`src/rtl/uart_frame_parser.sv`:
```
// uart_frame_parser: turns the UART receiver's byte stream into framed packets of the
// form HEAD0 HEAD1 LEN PAYLOAD[LEN] SUM. The payload goes into a byte buffer that the
// control logic can read, and the block pulses either frame_done or a typed frame_err.
module uart_frame_parser #(
    parameter logic [7:0] HEAD0       = 8'hEB,
    parameter logic [7:0] HEAD1       = 8'h90,
    parameter int         MAX_LEN     = 16,
    parameter int         ADDR_W      = 4,
    parameter int         TIMEOUT_CYC = 50000
) (
    input  logic              clk,
    input  logic              rst_n,
    input  logic [7:0]        rx_data,
    input  logic              rx_valid,
    input  logic              rx_check,
    input  logic              rx_stop,
    input  logic [ADDR_W-1:0] rd_addr,
    output logic [7:0]        rd_data,
    output logic [7:0]        frame_len,
    output logic              frame_done,
    output logic              frame_err,
    output logic [2:0]        err_code,
    output logic              busy
);

    typedef enum logic [2:0] {
        S_IDLE  = 3'd0,
        S_HEAD1 = 3'd1,
        S_LEN   = 3'd2,
        S_DATA  = 3'd3,
        S_SUM   = 3'd4
    } state_t;

    localparam logic [2:0]  ERR_LINE  = 3'd1;
    localparam logic [2:0]  ERR_LEN   = 3'd2;
    localparam logic [2:0]  ERR_SUM   = 3'd3;
    localparam logic [2:0]  ERR_TMO   = 3'd4;
    localparam logic [8:0]  MAX_LEN_9 = 9'(MAX_LEN);
    localparam logic [15:0] TMO_LAST  = 16'(TIMEOUT_CYC - 1);

    state_t              state_q;
    logic [7:0]          len_q;
    logic [7:0]          sum_q;
    logic [ADDR_W-1:0]   idx_q;
    logic [15:0]         tmo_q;
    logic [7:0]          frame_len_q;
    logic                done_q;
    logic                err_q;
    logic [2:0]          code_q;
    logic [7:0]          rd_data_q;
    logic [7:0]          mem [2**ADDR_W];

    logic                line_err;
    logic                wr_en;

    assign line_err = rx_check | rx_stop;
    // A payload byte is stored only when it is not going to abort the frame.
    assign wr_en    = rx_valid && (state_q == S_DATA) && !line_err;

    // Frame parser: header hunt, length check, payload accumulation, checksum and timeout.
    always_ff @(posedge clk or negedge rst_n) begin
        if (!rst_n) begin
            state_q     <= S_IDLE;
            len_q       <= '0;
            sum_q       <= '0;
            idx_q       <= '0;
            tmo_q       <= '0;
            frame_len_q <= '0;
            done_q      <= 1'b0;
            err_q       <= 1'b0;
            code_q      <= '0;
        end else begin
            done_q <= 1'b0;
            err_q  <= 1'b0;

            // Inter-byte silence counter; any byte restarts it, idle holds it at zero.
            if (state_q == S_IDLE || rx_valid) begin
                tmo_q <= '0;
            end else begin
                tmo_q <= tmo_q + 16'd1;
            end

            if (rx_valid) begin
                case (state_q)
                    S_IDLE: begin
                        if (!line_err && rx_data == HEAD0) state_q <= S_HEAD1;
                    end
                    S_HEAD1: begin
                        if (line_err)               state_q <= S_IDLE;
                        else if (rx_data == HEAD1)  state_q <= S_LEN;
                        else if (rx_data == HEAD0)  state_q <= S_HEAD1;
                        else                        state_q <= S_IDLE;
                    end
                    S_LEN: begin
                        if (line_err) begin
                            state_q <= S_IDLE;
                            err_q   <= 1'b1;
                            code_q  <= ERR_LINE;
                        end else if (rx_data == 8'd0 || {1'b0, rx_data} > MAX_LEN_9) begin
                            state_q <= S_IDLE;
                            err_q   <= 1'b1;
                            code_q  <= ERR_LEN;
                        end else begin
                            len_q   <= rx_data;
                            sum_q   <= rx_data;
                            idx_q   <= '0;
                            state_q <= S_DATA;
                        end
                    end
                    S_DATA: begin
                        if (line_err) begin
                            state_q <= S_IDLE;
                            err_q   <= 1'b1;
                            code_q  <= ERR_LINE;
                        end else begin
                            sum_q <= sum_q + rx_data;
                            idx_q <= idx_q + ADDR_W'(1);
                            if (8'(idx_q) == len_q - 8'd1) state_q <= S_SUM;
                        end
                    end
                    S_SUM: begin
                        state_q <= S_IDLE;
                        if (line_err) begin
                            err_q  <= 1'b1;
                            code_q <= ERR_LINE;
                        end else if (rx_data == sum_q) begin
                            done_q      <= 1'b1;
                            frame_len_q <= len_q;
                        end else begin
                            err_q  <= 1'b1;
                            code_q <= ERR_SUM;
                        end
                    end
                    default: state_q <= S_IDLE;
                endcase
            end else if (state_q != S_IDLE && tmo_q == TMO_LAST) begin
                state_q <= S_IDLE;
                err_q   <= 1'b1;
                code_q  <= ERR_TMO;
            end
        end
    end

    // Payload buffer write port; contents are deliberately left out of reset.
    always_ff @(posedge clk) begin
        if (wr_en) mem[idx_q] <= rx_data;
    end

    // Registered read port; a same-cycle write to rd_addr returns the previous byte.
    always_ff @(posedge clk or negedge rst_n) begin
        if (!rst_n) rd_data_q <= '0;
        else        rd_data_q <= mem[rd_addr];
    end

    assign rd_data    = rd_data_q;
    assign frame_len  = frame_len_q;
    assign frame_done = done_q;
    assign frame_err  = err_q;
    assign err_code   = code_q;
    assign busy       = (state_q != S_IDLE);

endmodule

```
`config.mk`:
```
export PLATFORM = asap7
export DESIGN_NAME = uart_frame_parser
export DESIGN_NICKNAME = d
export VERILOG_FILES = /design/src/rtl/uart_frame_parser.sv
export SDC_FILE = /design/constraint.sdc
export NUM_CORES = 1
export LEC_CHECK = 0
export ABC_AREA = 1
export BUFFER_PORTS_ARGS = -buffer_cell BUFx2_ASAP7_75t_R
export CAP_MARGIN = 5
export CORE_AREA = 0.5 0.5 19.6 19.8
export CORNER = BC
export CTS_CLUSTER_SIZE = 30
export DETAILED_ROUTE_END_ITERATION = 7
export DIE_AREA = 0 0 20.1 20.3
export PLACE_DENSITY = 0.59
export SYNTH_ARGS = -nofsm -noshare
export SYNTH_HDL_FRONTEND = slang
export SYNTH_SLANG_ARGS = --single-unit
```
`constraint.sdc`:
```
# times in ps, capacitances in fF
create_clock -name clk -period 230 [get_ports clk]
set_input_delay 46 -clock clk [delete_from_list [all_inputs] [get_ports clk]]
set_output_delay 46 -clock clk [all_outputs]
set_load 3 [all_outputs]
```
# Yosys cells after proc, flatten, opt, wreduce, memory -nomap -nowiden
# Memories as Yosys holds them, arrays and structs flattened. A register that Yosys moved wholly into a read port is not among the register bits.
# Cells that the tools add are included.
# op_classes
addsub	4
multipliers	0
div	0
magnitude_cmp	1
eq_ne	18
n_shift	0
muxes	42
bitwise_logic	3
n_reduce_logical	18
# op_table
operator	n
3-bit 2-to-1 mux	12
8-bit 2-to-1 mux	3
16-bit by 1-bit adder with 16-bit output, second input constant	1
16-bit equality test, second input constant	1
8-bit equality test, second input constant	2
16-bit 2-to-1 mux	1
8-bit case mux with 2 select lines	1
1-bit 2-to-1 mux	14
4-bit 2-to-1 mux	3
3-bit case mux with 4 select lines	1
5-bit AND reduction	2
3-bit case mux with 3 select lines	1
8-bit adder	1
4-bit by 8-bit equality test with 1-bit output	1
8-bit equality test	1
8-bit by 5-bit > comparator with 1-bit output, second input constant	1
8-bit logical NOT	1
2-bit 2-to-1 mux	4
4-bit inequality test, second input constant	2
4-bit case mux with 2 select lines	1
4-bit AND reduction	2
8-bit by 1-bit subtractor with 8-bit output, second input constant	1
3-bit by 2-bit equality test with 1-bit output, second input constant	2
2-bit inequality test, second input constant	3
other kinds (17)	24
# word_totals
register_bits	52
latch_bits	0
mem_bits_rw	128
rom_bits	0
inputBits	17
output_inout_bits	22
wordCells	96
mem_count	1
# mem_list
name	depth	word_bits	read_ports	rd_ports_with_merged_regs	wr	line_no	text
mem	16	8	1	1	1	51	logic [7:0] mem [2**ADDR_W];

# Logic depth before layout (Yosys ltp)
# Gate-level depths: netlist (run 1).
# logic_depth
word_depth	6
depth_mapped	11
depth_no_buf	10

# Least setup slack after synthesis (run 1)
# Ideal clock, no wire load.
# synth_timing
path_kind	input port to flip-flop
startpoint	input rx_data[0]
endpoint	register sum_q[5]
setup_ps	15.1
t_arrival_ps	234.9
path_slack_ps	-20.0
stages	11
path_buffers	1
cell_sequence	BUFx2 -> INVx1 -> NOR2x1 -> FAx1 -> INVx1 -> FAx1 -> INVx1 -> AO21x1 -> XOR2x2 -> NAND2x1 -> AOI21x1
# synth_via
elab_chain_cells	4
word_cells_on_any_way	8
cone_classes	add/sub: 1; order compare: 1; eq/ne: 1; mux: 2; reduce/logical: 3
# synth_lines
item	line_no	text
start, declared	13	input logic [7:0] rx_data,
8-bit by 5-bit > comparator with 1-bit output / 8-bit logical NOT (equally long branches)	99	end else if (rx_data == 8'd0 || {1'b0, rx_data} > MAX_LEN_9) begin
1-bit logical OR	99	
2-bit inequality test (no source line)	-	
5-bit AND reduction (no source line)	-	
end signal, assigned	105	sum_q <= rx_data;
end signal, assigned	116	sum_q <= sum_q + rx_data;
end, declared	43	logic [7:0] sum_q;
# Several ways; a longest one is shown, not always the timed one. The select of a mux whose other input is x is not followed.
# A chain may end at the register's enable or synchronous reset.

# Worst setup path in the final report (run 1)
# layout_timing
startpoint	register state_q[1]
endpoint	memory mem[13][3]
# layout_via
elab_chain_cells	5
# layout_lines
item	line_no	text
start, declared	41	state_t state_q;
start signal, assigned	63	state_q <= S_IDLE;
start signal, assigned	86	if (!line_err && rx_data == HEAD0) state_q <= S_HEAD1;
start signal, assigned	89	if (line_err) state_q <= S_IDLE;
3-bit by 2-bit equality test with 1-bit output	58	assign wr_en = rx_valid && (state_q == S_DATA) && !line_err;
1-bit logical AND (2 in series)	58	
1-bit 2-to-1 mux	146	if (wr_en) mem[idx_q] <= rx_data;
1-bit 2-to-1 mux (implied by the code)	146	
end, declared	51	
# Every way passes these cells.

==> results.sh, run 1 <==
export IMPL_status="finished, final reports clean"
export IMPL_clkSlewWorstSetupHoldPaths_ps=15
export IMPL_worst_slack_ps=8.750
export IMPL_core_um2=364.4
export IMPL_netlist_area_um2=144.2
export IMPL_hold_viol_final=0
export IMPL_tns_ps=0
export IMPL_regToRegSetupSlack_ps=9
export IMPL_vias_per_cell=6.944
export IMPL_synth_xor_xnor_area_share_pct=1.557
export IMPL_synth_adder_area_share_pct=0.3740
export IMPL_cts_max_level=4
export IMPL_criticalPathCategory="register to register"
export IMPL_synth_avg_cell_area_um2=0.1298
export IMPL_ys_ff_latch=188
export IMPL_dr_total_vias=9548
export IMPL_cp_arrival_ps=278
export IMPL_drt_pass1_iter_count=4
export IMPL_max_clock_freq_mhz=4520
export IMPL_synth_area_top_cells="DFFHQNx1 (26%), DFFASRHQNx1 (16%), NAND2x1 (11%)"
export IMPL_initial_core_util_pct=39.58
export IMPL_groute_usage_overall_pct=9.014
export IMPL_root_buffer="BUFx4"
export IMPL_die_h_um=20.30
export IMPL_critPathLaunchType="register"
export IMPL_io_pins=39
export IMPL_grt_pass1_wl_um=4589
export IMPL_yosysTopAreaCell="DFFHQNx1"
export IMPL_cap_violations=0
export IMPL_cts_resized=0
export IMPL_dpl_cell_area_um2=153.8
export IMPL_path_max_fanout=16
export IMPL_drtIter0Drc=199
export IMPL_m2Wirelength_um=1309
export IMPL_dr_wl_m4_um=162
export IMPL_holdWs_ps=9.850
export IMPL_fin_util_pct=44.26
export IMPL_required_ps=287
export IMPL_period_share_pct=96.20
export IMPL_drc=0
export IMPL_synth_ff_type="DFFHQNx1"
export IMPL_fin_skew_ps=4.604
export IMPL_ir_drop_mv=6.331
export IMPL_clockBufferDepth=2
export IMPL_yosysWarningCount=1
export IMPL_r2r_cells=9
export IMPL_rr_endpoint="mem[13][3]"
export IMPL_port_buffer_count=38
export IMPL_syn_to_final_growth_pct=11.81
export IMPL_rsz0062_at_grt="false"
export IMPL_holdCritStartpoint="rd_addr[3]"
export IMPL_cp_end_kind="register"
export IMPL_synth_compound_area_share_pct=24.62
export IMPL_power_density_nw_per_um2=16630
export IMPL_synth_top_cell_area_share_pct=25.88
export IMPL_insertion_delay_ps=65
export IMPL_synthSimpleGateAreaFrac_pct=24.37
export IMPL_pre_cts_ws_ps=4.474
export IMPL_cts_sinks=188
export IMPL_ys_types=36
export IMPL_synth_comb_area_leader="compound AO/OA/AOI/OAI gates"
export IMPL_wl_per_cell_um=2.141
export IMPL_drive_above_1_share_pct=27.01
export IMPL_finish_net_count=1239
export IMPL_fin_crit_ps=221.2
export IMPL_wl_m3_um=1438
export IMPL_rr_startpoint="state_q[1]"
export IMPL_maxSlewViolCount=0
export IMPL_wl_um=2944
export IMPL_synthCells=1111
export IMPL_setup_viol_count_final=0
export IMPL_layout_area_seq_um2=60.07
export IMPL_first_global_vias=8514
export IMPL_dieArea_um2=408.0
export IMPL_max_slew_margin_pct=65.20
export IMPL_design_area_um2=161.3
export IMPL_postRouteAntennaNets=0
export IMPL_place_congestion=0.5676
export IMPL_final_cell_mix="NAND2x1 (180), AO21x1 (158), OA21x2 (132)"
export IMPL_mostFrequentLayoutCell="NAND2x1"
export IMPL_grt_max_degree=44
export IMPL_cts_tree="done"
export IMPL_async_flop_share_pct=31.91
export IMPL_multi_input_area_um2=73.51
export IMPL_dp_hpwl_um=2053
export IMPL_placementRows=71
export IMPL_holdPathEnd="rd_data[7]"
export IMPL_overflow=0
export IMPL_hold_depth=2
export IMPL_cts_buffers=17
export IMPL_diodes=0
export IMPL_fp_dieW_um=20.10
export IMPL_fill_cells=1833
export IMPL_leakagePower_nw=98.28
export IMPL_hold_class="input pin to register"
export IMPL_ys_seq_area_share_pct=41.65
export IMPL_tightest_slew_ps=111.4
==> how the worst max path moves through the flow <==
stage          startpoint          to  slack, ps  cells after the start
2_1_floorplan  state_q[2]   mem[4][4]        0.8                      9
3_3_place_gp   rx_data[0]    sum_q[5]          7                     11
3_5_place_dp   rx_data[0]    sum_q[5]          4                     11
4_1_cts        state_q[1]        busy          3                      4
5_1_grt        state_q[1]  mem[13][7]        0.2                     10
6_report       state_q[1]  mem[13][3]          9                      9
==> kinds of logic after synthesis <==
kind of cell             Yosys count
buffers and inverters            179
XOR/XNOR                          14
other                              1
flip-flops                       188
adder cells (fa/ha/maj)            3
AND/OR/NAND/NOR                  370
AO/OA/AOI/OAI                    356
==> synth_stat cells (15+ instances only) <==
cell         instances
AND2x2              21
AND3x1              21
AO21x1             158
AOI21x1             20
BUFx2               52
DFFASRHQNx1         60
DFFHQNx1           128
INVx1              107
NAND2x1            180
NAND2x2             15
NAND3x1             16
NOR2x1              99
OA21x2             132
OAI21x1             19
==> power by group <==
group	leakage, nW	switching (W)	total (W)	internal [W]
clock network	5.33	0.000541	0.00112	0.000583
registers	23.3	0.0000178	0.00115	0.00113
logic	69.7	0.000238	0.000405	0.000167
total	98.3	0.000797	0.00268	0.00188
==> registers in the layout (all words and copies together) (netlist names) <==
register,flops
rd_data,8
len_q,8
sum_q,8
err_code,3
frame_done,1
state_q,3
frame_len,8
tmo_q,16
frame_err,1
idx_q,4
mem,128
==> worst max-delay path, stage by stage, from the launching register on <==
cell and delay, ps:
DFFASRHQNx1 44, BUFx3 16, INVx3 5, NAND2x2 12
NOR2x2 15, INVx5 8, NOR2x2 14, AND3x4 29
NAND2x2 34, OA21x2 26
==> cell type report <==
cell class | count | area share, %
tie cells | 60 | 1.627
clock inverters | 11 | 1.564
inverters | 111 | 3.137
flip-flops and latches | 188 | 37.25
repair buffers | 99 | 5.551
clock buffers | 21 | 2.721
multi-input cells | 743 | 45.58
well taps | 142 | 2.568
==> metrics by stage <==
stage / power [W] / std cells
floorplan: 0.001493 / 1170
global placement: 0.001585 / 1336
detailed placement: 0.001585 / 1336
CTS: 0.002700 / 1373
global route: 0.002752 / 1375
finish: 0.002682 / 1375
==> repair_timing <==
action,in CTS,in global routing
setup buffers,4,1
endpoints found under the setup margin,1,2
endpoints found under the hold margin,24,1
pin swaps,0,1
hold buffers,1,1
cloned,0,0
==> metal layers <==
metal | vias up | GRT usage [%] | share of wire (%)
M7 | - | 0 | 0
M6 | 0 | 0 | 0
M5 | 0 | 1.574 | 1.2
M4 | 32 | 1.691 | 5.5
M3 | 348 | 18.20 | 49
M2 | 5403 | 22.41 | 44
M1 | 3765 | - | -
No activity file was read; power rests on OpenSTA's default activity.
==> run 2, diff against run 1 <==
--- a/config.mk
+++ b/config.mk
@@ -8,12 +8,12 @@
 export ABC_AREA = 1
 export BUFFER_PORTS_ARGS = -buffer_cell BUFx2_ASAP7_75t_R
 export CAP_MARGIN = 5
-export CORE_AREA = 0.5 0.5 19.6 19.8
+export CORE_AREA = 0.5 0.5 22.6 17.3
 export CORNER = BC
 export CTS_CLUSTER_SIZE = 30
 export DETAILED_ROUTE_END_ITERATION = 7
-export DIE_AREA = 0 0 20.1 20.3
-export PLACE_DENSITY = 0.59
+export DIE_AREA = 0 0 23.1 17.8
+export PLACE_DENSITY = 0.58
 export SYNTH_ARGS = -nofsm -noshare
 export SYNTH_HDL_FRONTEND = slang
 export SYNTH_SLANG_ARGS = --single-unit
==> results.sh, run 2 (synthesis results as in run 1) <==
export IMPL_io_pins=39
export IMPL_max_clock_freq_mhz=4519
export IMPL_first_global_vias=8524
export IMPL_wl_m3_um=1325
export IMPL_dr_wl_m4_um=201
export IMPL_initial_core_util_pct=39.11
export IMPL_hold_depth=2
export IMPL_hold_viol_final=0
export IMPL_placementRows=62
export IMPL_cts_max_level=4
export IMPL_postRouteAntennaNets=0
export IMPL_rsz0062_at_grt="false"
export IMPL_max_slew_margin_pct=72.21
export IMPL_p_total_w=0.003017
export IMPL_clockBufferDepth=2
export IMPL_drive_above_1_share_pct=26.79
export IMPL_grt_max_degree=39
export IMPL_wl_um=3024
export IMPL_wl_per_cell_um=2.237
export IMPL_drtIter0Drc=252
export IMPL_groute_usage_overall_pct=9.041
export IMPL_r2r_cells=10
export IMPL_cp_end_kind="output port"
export IMPL_insertion_delay_ps=68
export IMPL_dpl_cell_count=1316
export IMPL_tightest_slew_ps=88.93
export IMPL_syn_to_final_growth_pct=12.08
export IMPL_cap_violations=0
export IMPL_period_share_pct=96.22
export IMPL_fin_cells=1352
export IMPL_dr_total_vias=9771
export IMPL_required_ps=184
export IMPL_rr_startpoint="state_q[1]"
export IMPL_path_max_fanout=5
export IMPL_critPathLaunchType="register"
export IMPL_grt_pass1_wl_um=4638
export IMPL_place_congestion=0.5455
export IMPL_clkSlewWorstSetupHoldPaths_ps=11
export IMPL_leakagePower_nw=100.1
export IMPL_largest_reg_flops=128
export IMPL_final_cell_mix="NAND2x1 (180), AO21x1 (158), OA21x2 (132)"
export IMPL_core_um2=368.8
export IMPL_die_h_um=17.80
export IMPL_reg_top3="mem (128), tmo_q (16)"
export IMPL_top_register="mem"
export IMPL_setup_viol_count_final=0
export IMPL_cp_startpoint="state_q[1]"
export IMPL_overflow=0
export IMPL_fin_util_pct=43.83
export IMPL_tns_ps=0
export IMPL_cts_tree="done"
export IMPL_fp_dieW_um=23.10
export IMPL_diodes=0
export IMPL_m2Wirelength_um=1459
export IMPL_holdCritStartpoint="rx_data[6]"
export IMPL_drt_pass1_iter_count=4
export IMPL_dp_hpwl_um=2068
export IMPL_fin_crit_ps=221.3
export IMPL_ir_drop_mv=7.284
export IMPL_dpl_cell_area_um2=153.1
export IMPL_maxSlewViolCount=0
export IMPL_vias_per_cell=7.227
export IMPL_cp_arrival_ps=175
export IMPL_criticalPathCategory="register to output port"
export IMPL_cts_sinks=188
export IMPL_hold_class="input pin to register"
export IMPL_status="finished, final reports clean"
export IMPL_root_buffer="BUFx8"
export IMPL_power_density_nw_per_um2=18660
export IMPL_cts_buffers=17
export IMPL_finish_net_count=1234
export IMPL_dieArea_um2=411.2
export IMPL_drc=0
export IMPL_mostFrequentLayoutCell="NAND2x1"
export IMPL_design_area_um2=161.7
export IMPL_port_buffer_count=38
export IMPL_fin_skew_ps=13.89
## run 2: what timing repair did
item / CTS / global route
setup buffers: 1 / 1
resized for setup: 0 / 1
hold endpoints to repair: 18 / 0
cloned: 0 / 0
setup endpoints to repair: 1 / 8
hold buffers: 2 / 0
## run 2: final cells by class
cell class	count	area, um^2
Clock inverter	8	1.181
Fill cell	1875	207.2
Tie cell	60	2.624
Sequential cell	188	60.07
Multi-Input combinational cell	743	73.53
Tap cell	124	3.616
Clock buffer	24	7.071
Timing Repair Buffer	94	8.515
Inverter	111	5.059
## run 2: worst paths after layout
kind / slack [ps] / end
min in group asynchronous: 7 / tmo_q[9]
max: 9 / busy
min reg2reg: 44 / tmo_q[14]
max in group asynchronous: 167 / frame_done
max reg2reg: 10 / mem[15][5]
min: 4 / mem[10][6]
## run 2: stage by stage
| stage | hold slack (ps) | setup WS, ps |
|---|---|---|
| floorplan | 29.10 | 0.7516 |
| global placement | 43.68 | 5.908 |
| detailed placement | 43.41 | 7.764 |
| CTS | 3.952 | 0.6374 |
| global route | 1.318 | 0.1810 |
| finish | 3.714 | 8.695 |
## run 2: metal layers
layer	vias up	global-route usage (%)	share of wire (%)
M3	386	15.90	44
M4	45	1.989	6.6
M6	0	0	0
M5	0	1.592	1.3
M1	3755	-	-
M2	5585	25.05	48
M7	-	0	0
## run 2: critical path, cell delays in order (launching register included)
cell and delay [ps]:
DFFASRHQNx1 43, BUFx3 20, NAND3x1 16, BUFx3 20
BUFx2 18
## run 2: report_power, final
part	leakage [nW]	internal, W	switching, W	total [W]
Combinational	69.1	0.000162	0.000236	0.000398
Clock	7.71	0.000914	0.000548	0.00146
Sequential	23.3	0.00114	0.0000186	0.00116
==> run 3, diff against run 2 <==
==> config.mk (replaced) <==
export PLATFORM = asap7
export DESIGN_NAME = uart_frame_parser
export DESIGN_NICKNAME = d
export VERILOG_FILES = /design/src/rtl/uart_frame_parser.sv
export SDC_FILE = /design/constraint.sdc
export NUM_CORES = 1
export LEC_CHECK = 0
export BUFFER_PORTS_ARGS = -buffer_cell BUFx2_ASAP7_75t_R
export CAP_MARGIN = 5
export CORE_AREA = 0.5 0.5 22.1 16.9
export CORNER = BC
export CTS_CLUSTER_SIZE = 30
export DETAILED_ROUTE_END_ITERATION = 7
export DIE_AREA = 0 0 22.6 17.4
export PLACE_DENSITY = 0.59
export SYNTH_ARGS = -nofsm -noshare
export SYNTH_HDL_FRONTEND = slang
export SYNTH_SLANG_ARGS = --single-unit
==> results.sh, run 3 <==
export IMPL_critical_path_top_delay_family="adder cells"
export IMPL_yosysWarningCount=1
export IMPL_root_buffer="BUFx8"
export IMPL_status="complete, but fails checks"
export IMPL_dr_total_vias=9571
export IMPL_cts_buffers=17
export IMPL_netlist_area_um2=138.0
export IMPL_maxSlewViolCount=0
export IMPL_wl_um=2864
export IMPL_vias_per_cell=7.191
export IMPL_worstPathCellList="INVx1 -> AND2x4 -> FAx1 -> INVx1 -> FAx1 -> INVx1 -> MAJx2 -> AO221x1 -> AND3x1 -> OR3x1 -> AOI221x1"
export IMPL_core_um2=349.0
export IMPL_max_slew_margin_pct=62.01
export IMPL_drtIter0Drc=211
export IMPL_cpMaxStageDelayCell="DFFASRHQNx1"
export IMPL_async_flop_share_pct=31.91
export IMPL_top_register="mem"
export IMPL_dieArea_um2=393.2
export IMPL_fin_skew_ps=6.249
export IMPL_rr_startpoint="sum_q[0]"
export IMPL_setup_viol_count_final=3
export IMPL_hold_viol_final=0
export IMPL_critPathBufInv=3
export IMPL_clkSlewWorstSetupHoldPaths_ps=12
export IMPL_use_m3_pct=15.90
export IMPL_clockBufferDepth=2
export IMPL_postRouteAntennaNets=0
export IMPL_dpl_cell_count=1295
export IMPL_port_buffer_count=38
export IMPL_critPathMaxStageDelay_ps=43
export IMPL_cp_arrival_ps=294
export IMPL_syn_to_final_growth_pct=13.48
export IMPL_dp_hpwl_um=2022
export IMPL_diodes=0
export IMPL_violations="setup timing"
export IMPL_synth_ff_type="DFFHQNx1"
export IMPL_synth_top_cell_area_share_pct=27.04
export IMPL_cts_sinks=188
export IMPL_die_h_um=17.40
export IMPL_initial_core_util_pct=39.54
export IMPL_rsz0062_at_grt="true"
export IMPL_ys_ff_latch=188
export IMPL_fill_cells=1804
export IMPL_cp_startpoint="sum_q[0]"
export IMPL_m2_usage_pct=25.01
export IMPL_hold_class="input pin to async pin"
export IMPL_fin_cells=1331
export IMPL_busiest_layer="M2"
export IMPL_place_congestion=0.5541
export IMPL_cts_max_level=4
export IMPL_cts_tree="done"
export IMPL_io_pins=39
export IMPL_drt_pass1_iter_count=4
export IMPL_leakagePower_nw=97.99
export IMPL_insertion_delay_ps=62
export IMPL_grt_max_degree=61
export IMPL_max_clock_freq_mhz=4015
export IMPL_grtUsagem4_pct=2.176
export IMPL_power_density_nw_per_um2=17250
export IMPL_ys_types=45
export IMPL_synth_common_cells="AO21x1 (163), NOR2x1 (137), DFFHQNx1 (128)"
export IMPL_final_cell_mix="AO21x1 (163), NOR2x1 (137), DFFHQNx1 (128)"
export IMPL_critPathLaunchType="register"
export IMPL_synth_area_top_cells="DFFHQNx1 (27%), DFFASRHQNx1 (16%), AO21x1 (10%)"
export IMPL_wl_per_cell_um=2.152
export IMPL_path_max_fanout=3
export IMPL_ir_drop_mv=6.460
export IMPL_overflow=0
export IMPL_tightest_slew_ps=121.6
export IMPL_reg_top3="mem (128), tmo_q (16)"
export IMPL_mostFrequentLayoutCell="AO21x1"
export IMPL_synthCells=1066
export IMPL_cp_end_kind="register"
export IMPL_required_ps=275
export IMPL_drc=0
export IMPL_first_global_vias=8276
export IMPL_worst_slack_ps=-19.06
export IMPL_finish_net_count=1217
export IMPL_critPathMostFrequentCell="INVx1"
export IMPL_drive_above_1_share_pct=26.42
export IMPL_criticalPathCategory="register to register"
export IMPL_fp_dieW_um=22.60
export IMPL_cap_violations=0
export IMPL_ys_seq_area_share_pct=43.52
export IMPL_synth_avg_cell_area_um2=0.1295
export IMPL_tns_ps=-33.99
export IMPL_largest_reg_flops=128
export IMPL_fin_crit_ps=249.1
export IMPL_placementRows=60
export IMPL_groute_usage_overall_pct=9.124
export IMPL_yosysMostFrequentCell="AO21x1"
export IMPL_yosysTopAreaCell="DFFHQNx1"
export IMPL_period_share_pct=108.3
export IMPL_grt_pass1_wl_um=4451
run 3: layout make-up:
cell class	count	area, um^2	share of cell area (%)
Multi-Input combinational cell	690	67.10	42.84
Sequential cell	188	60.07	38.35
Inverter	114	4.986	3.183
Clock buffer	19	5.468	3.491
Timing Repair Buffer	127	11.55	7.372
Clock inverter	13	1.341	0.8564
Tie cell	60	2.624	1.676
Tap cell	120	3.499	2.234
run 3: timing repair:
item                                    CTS  global route
gates resized for setup                   0             1
pin swaps                                11             4
endpoints found under the setup margin    3             6
endpoints found under the hold margin     4             0
hold buffers                              1             0
setup buffers                             3             2
run 3: kinds of logic (layout without fill, tap and decap cells):
group	count (synthesis)	count (layout)	synth area share, %
and+or+nand+nor	379	379	24.88
AOI/OAI and AO/OA	288	288	21.04
DFF	188	188	43.52
buffers and inverters	187	273	7.880
xor gates and xnor gates	16	16	1.880
adders and majority gates	7	7	0.7711
other	1	60	0.03169
run 3: stage by stage:
step	total power, W	hold WS (ps)	setup WS [ps]	cell area [um^2]	utilization (%)
2_1_floorplan	0.001397	29.10	-40.45	141.0	-
3_3_place_gp	0.001472	43.10	-28.22	149.5	42.82
3_5_place_dp	0.001472	43.20	-28.89	149.5	42.82
4_1_cts	0.002720	8.372	-19.01	156.6	44.87
5_1_grt	0.002769	8.258	-28.24	156.6	44.87
6_report	0.002702	9.528	-19.06	156.6	44.87
run 3: worst paths after layout:
| check | end | slack (ps) | cells past startpoint |
|---|---|---|---|
| hold reg to reg | len_q[4] | 43 | 1 |
| max in group asynchronous | tmo_q[9] | 175 | 3 |
| hold / removal | sum_q[3] | 10 | 3 |
| setup / recovery | sum_q[7] | -19 | 11 |
| min in group clk | err_code[2] | 10 | 3 |
| setup reg to reg | sum_q[7] | -19 | 11 |
run 3: worst register-to-register path: cells and delay by family (launching register included):
| kind | cells | stage delay [ps] |
|---|---|---|
| AO/OA/AOI/OAI | 2 | 34 |
| adder cells (fa/ha/maj) | 3 | 65 |
| buffers and inverters | 3 | 39 |
| flip-flops | 1 | 43 |
| AND/OR/NAND/NOR | 3 | 54 |
run 3: report_power, final:
group          switching, W  internal (W)
registers         0.0000118       0.00113
logic              0.000166      0.000132
clock network      0.000550      0.000711
run 3: metal layers:
layer / wire [um] / up-vias
M7: 0 / -
M6: 0 / 0
M5: 49 / 0
M4: 240 / 56
M3: 1247 / 461
M2: 1327 / 5330
M1: - / 3724
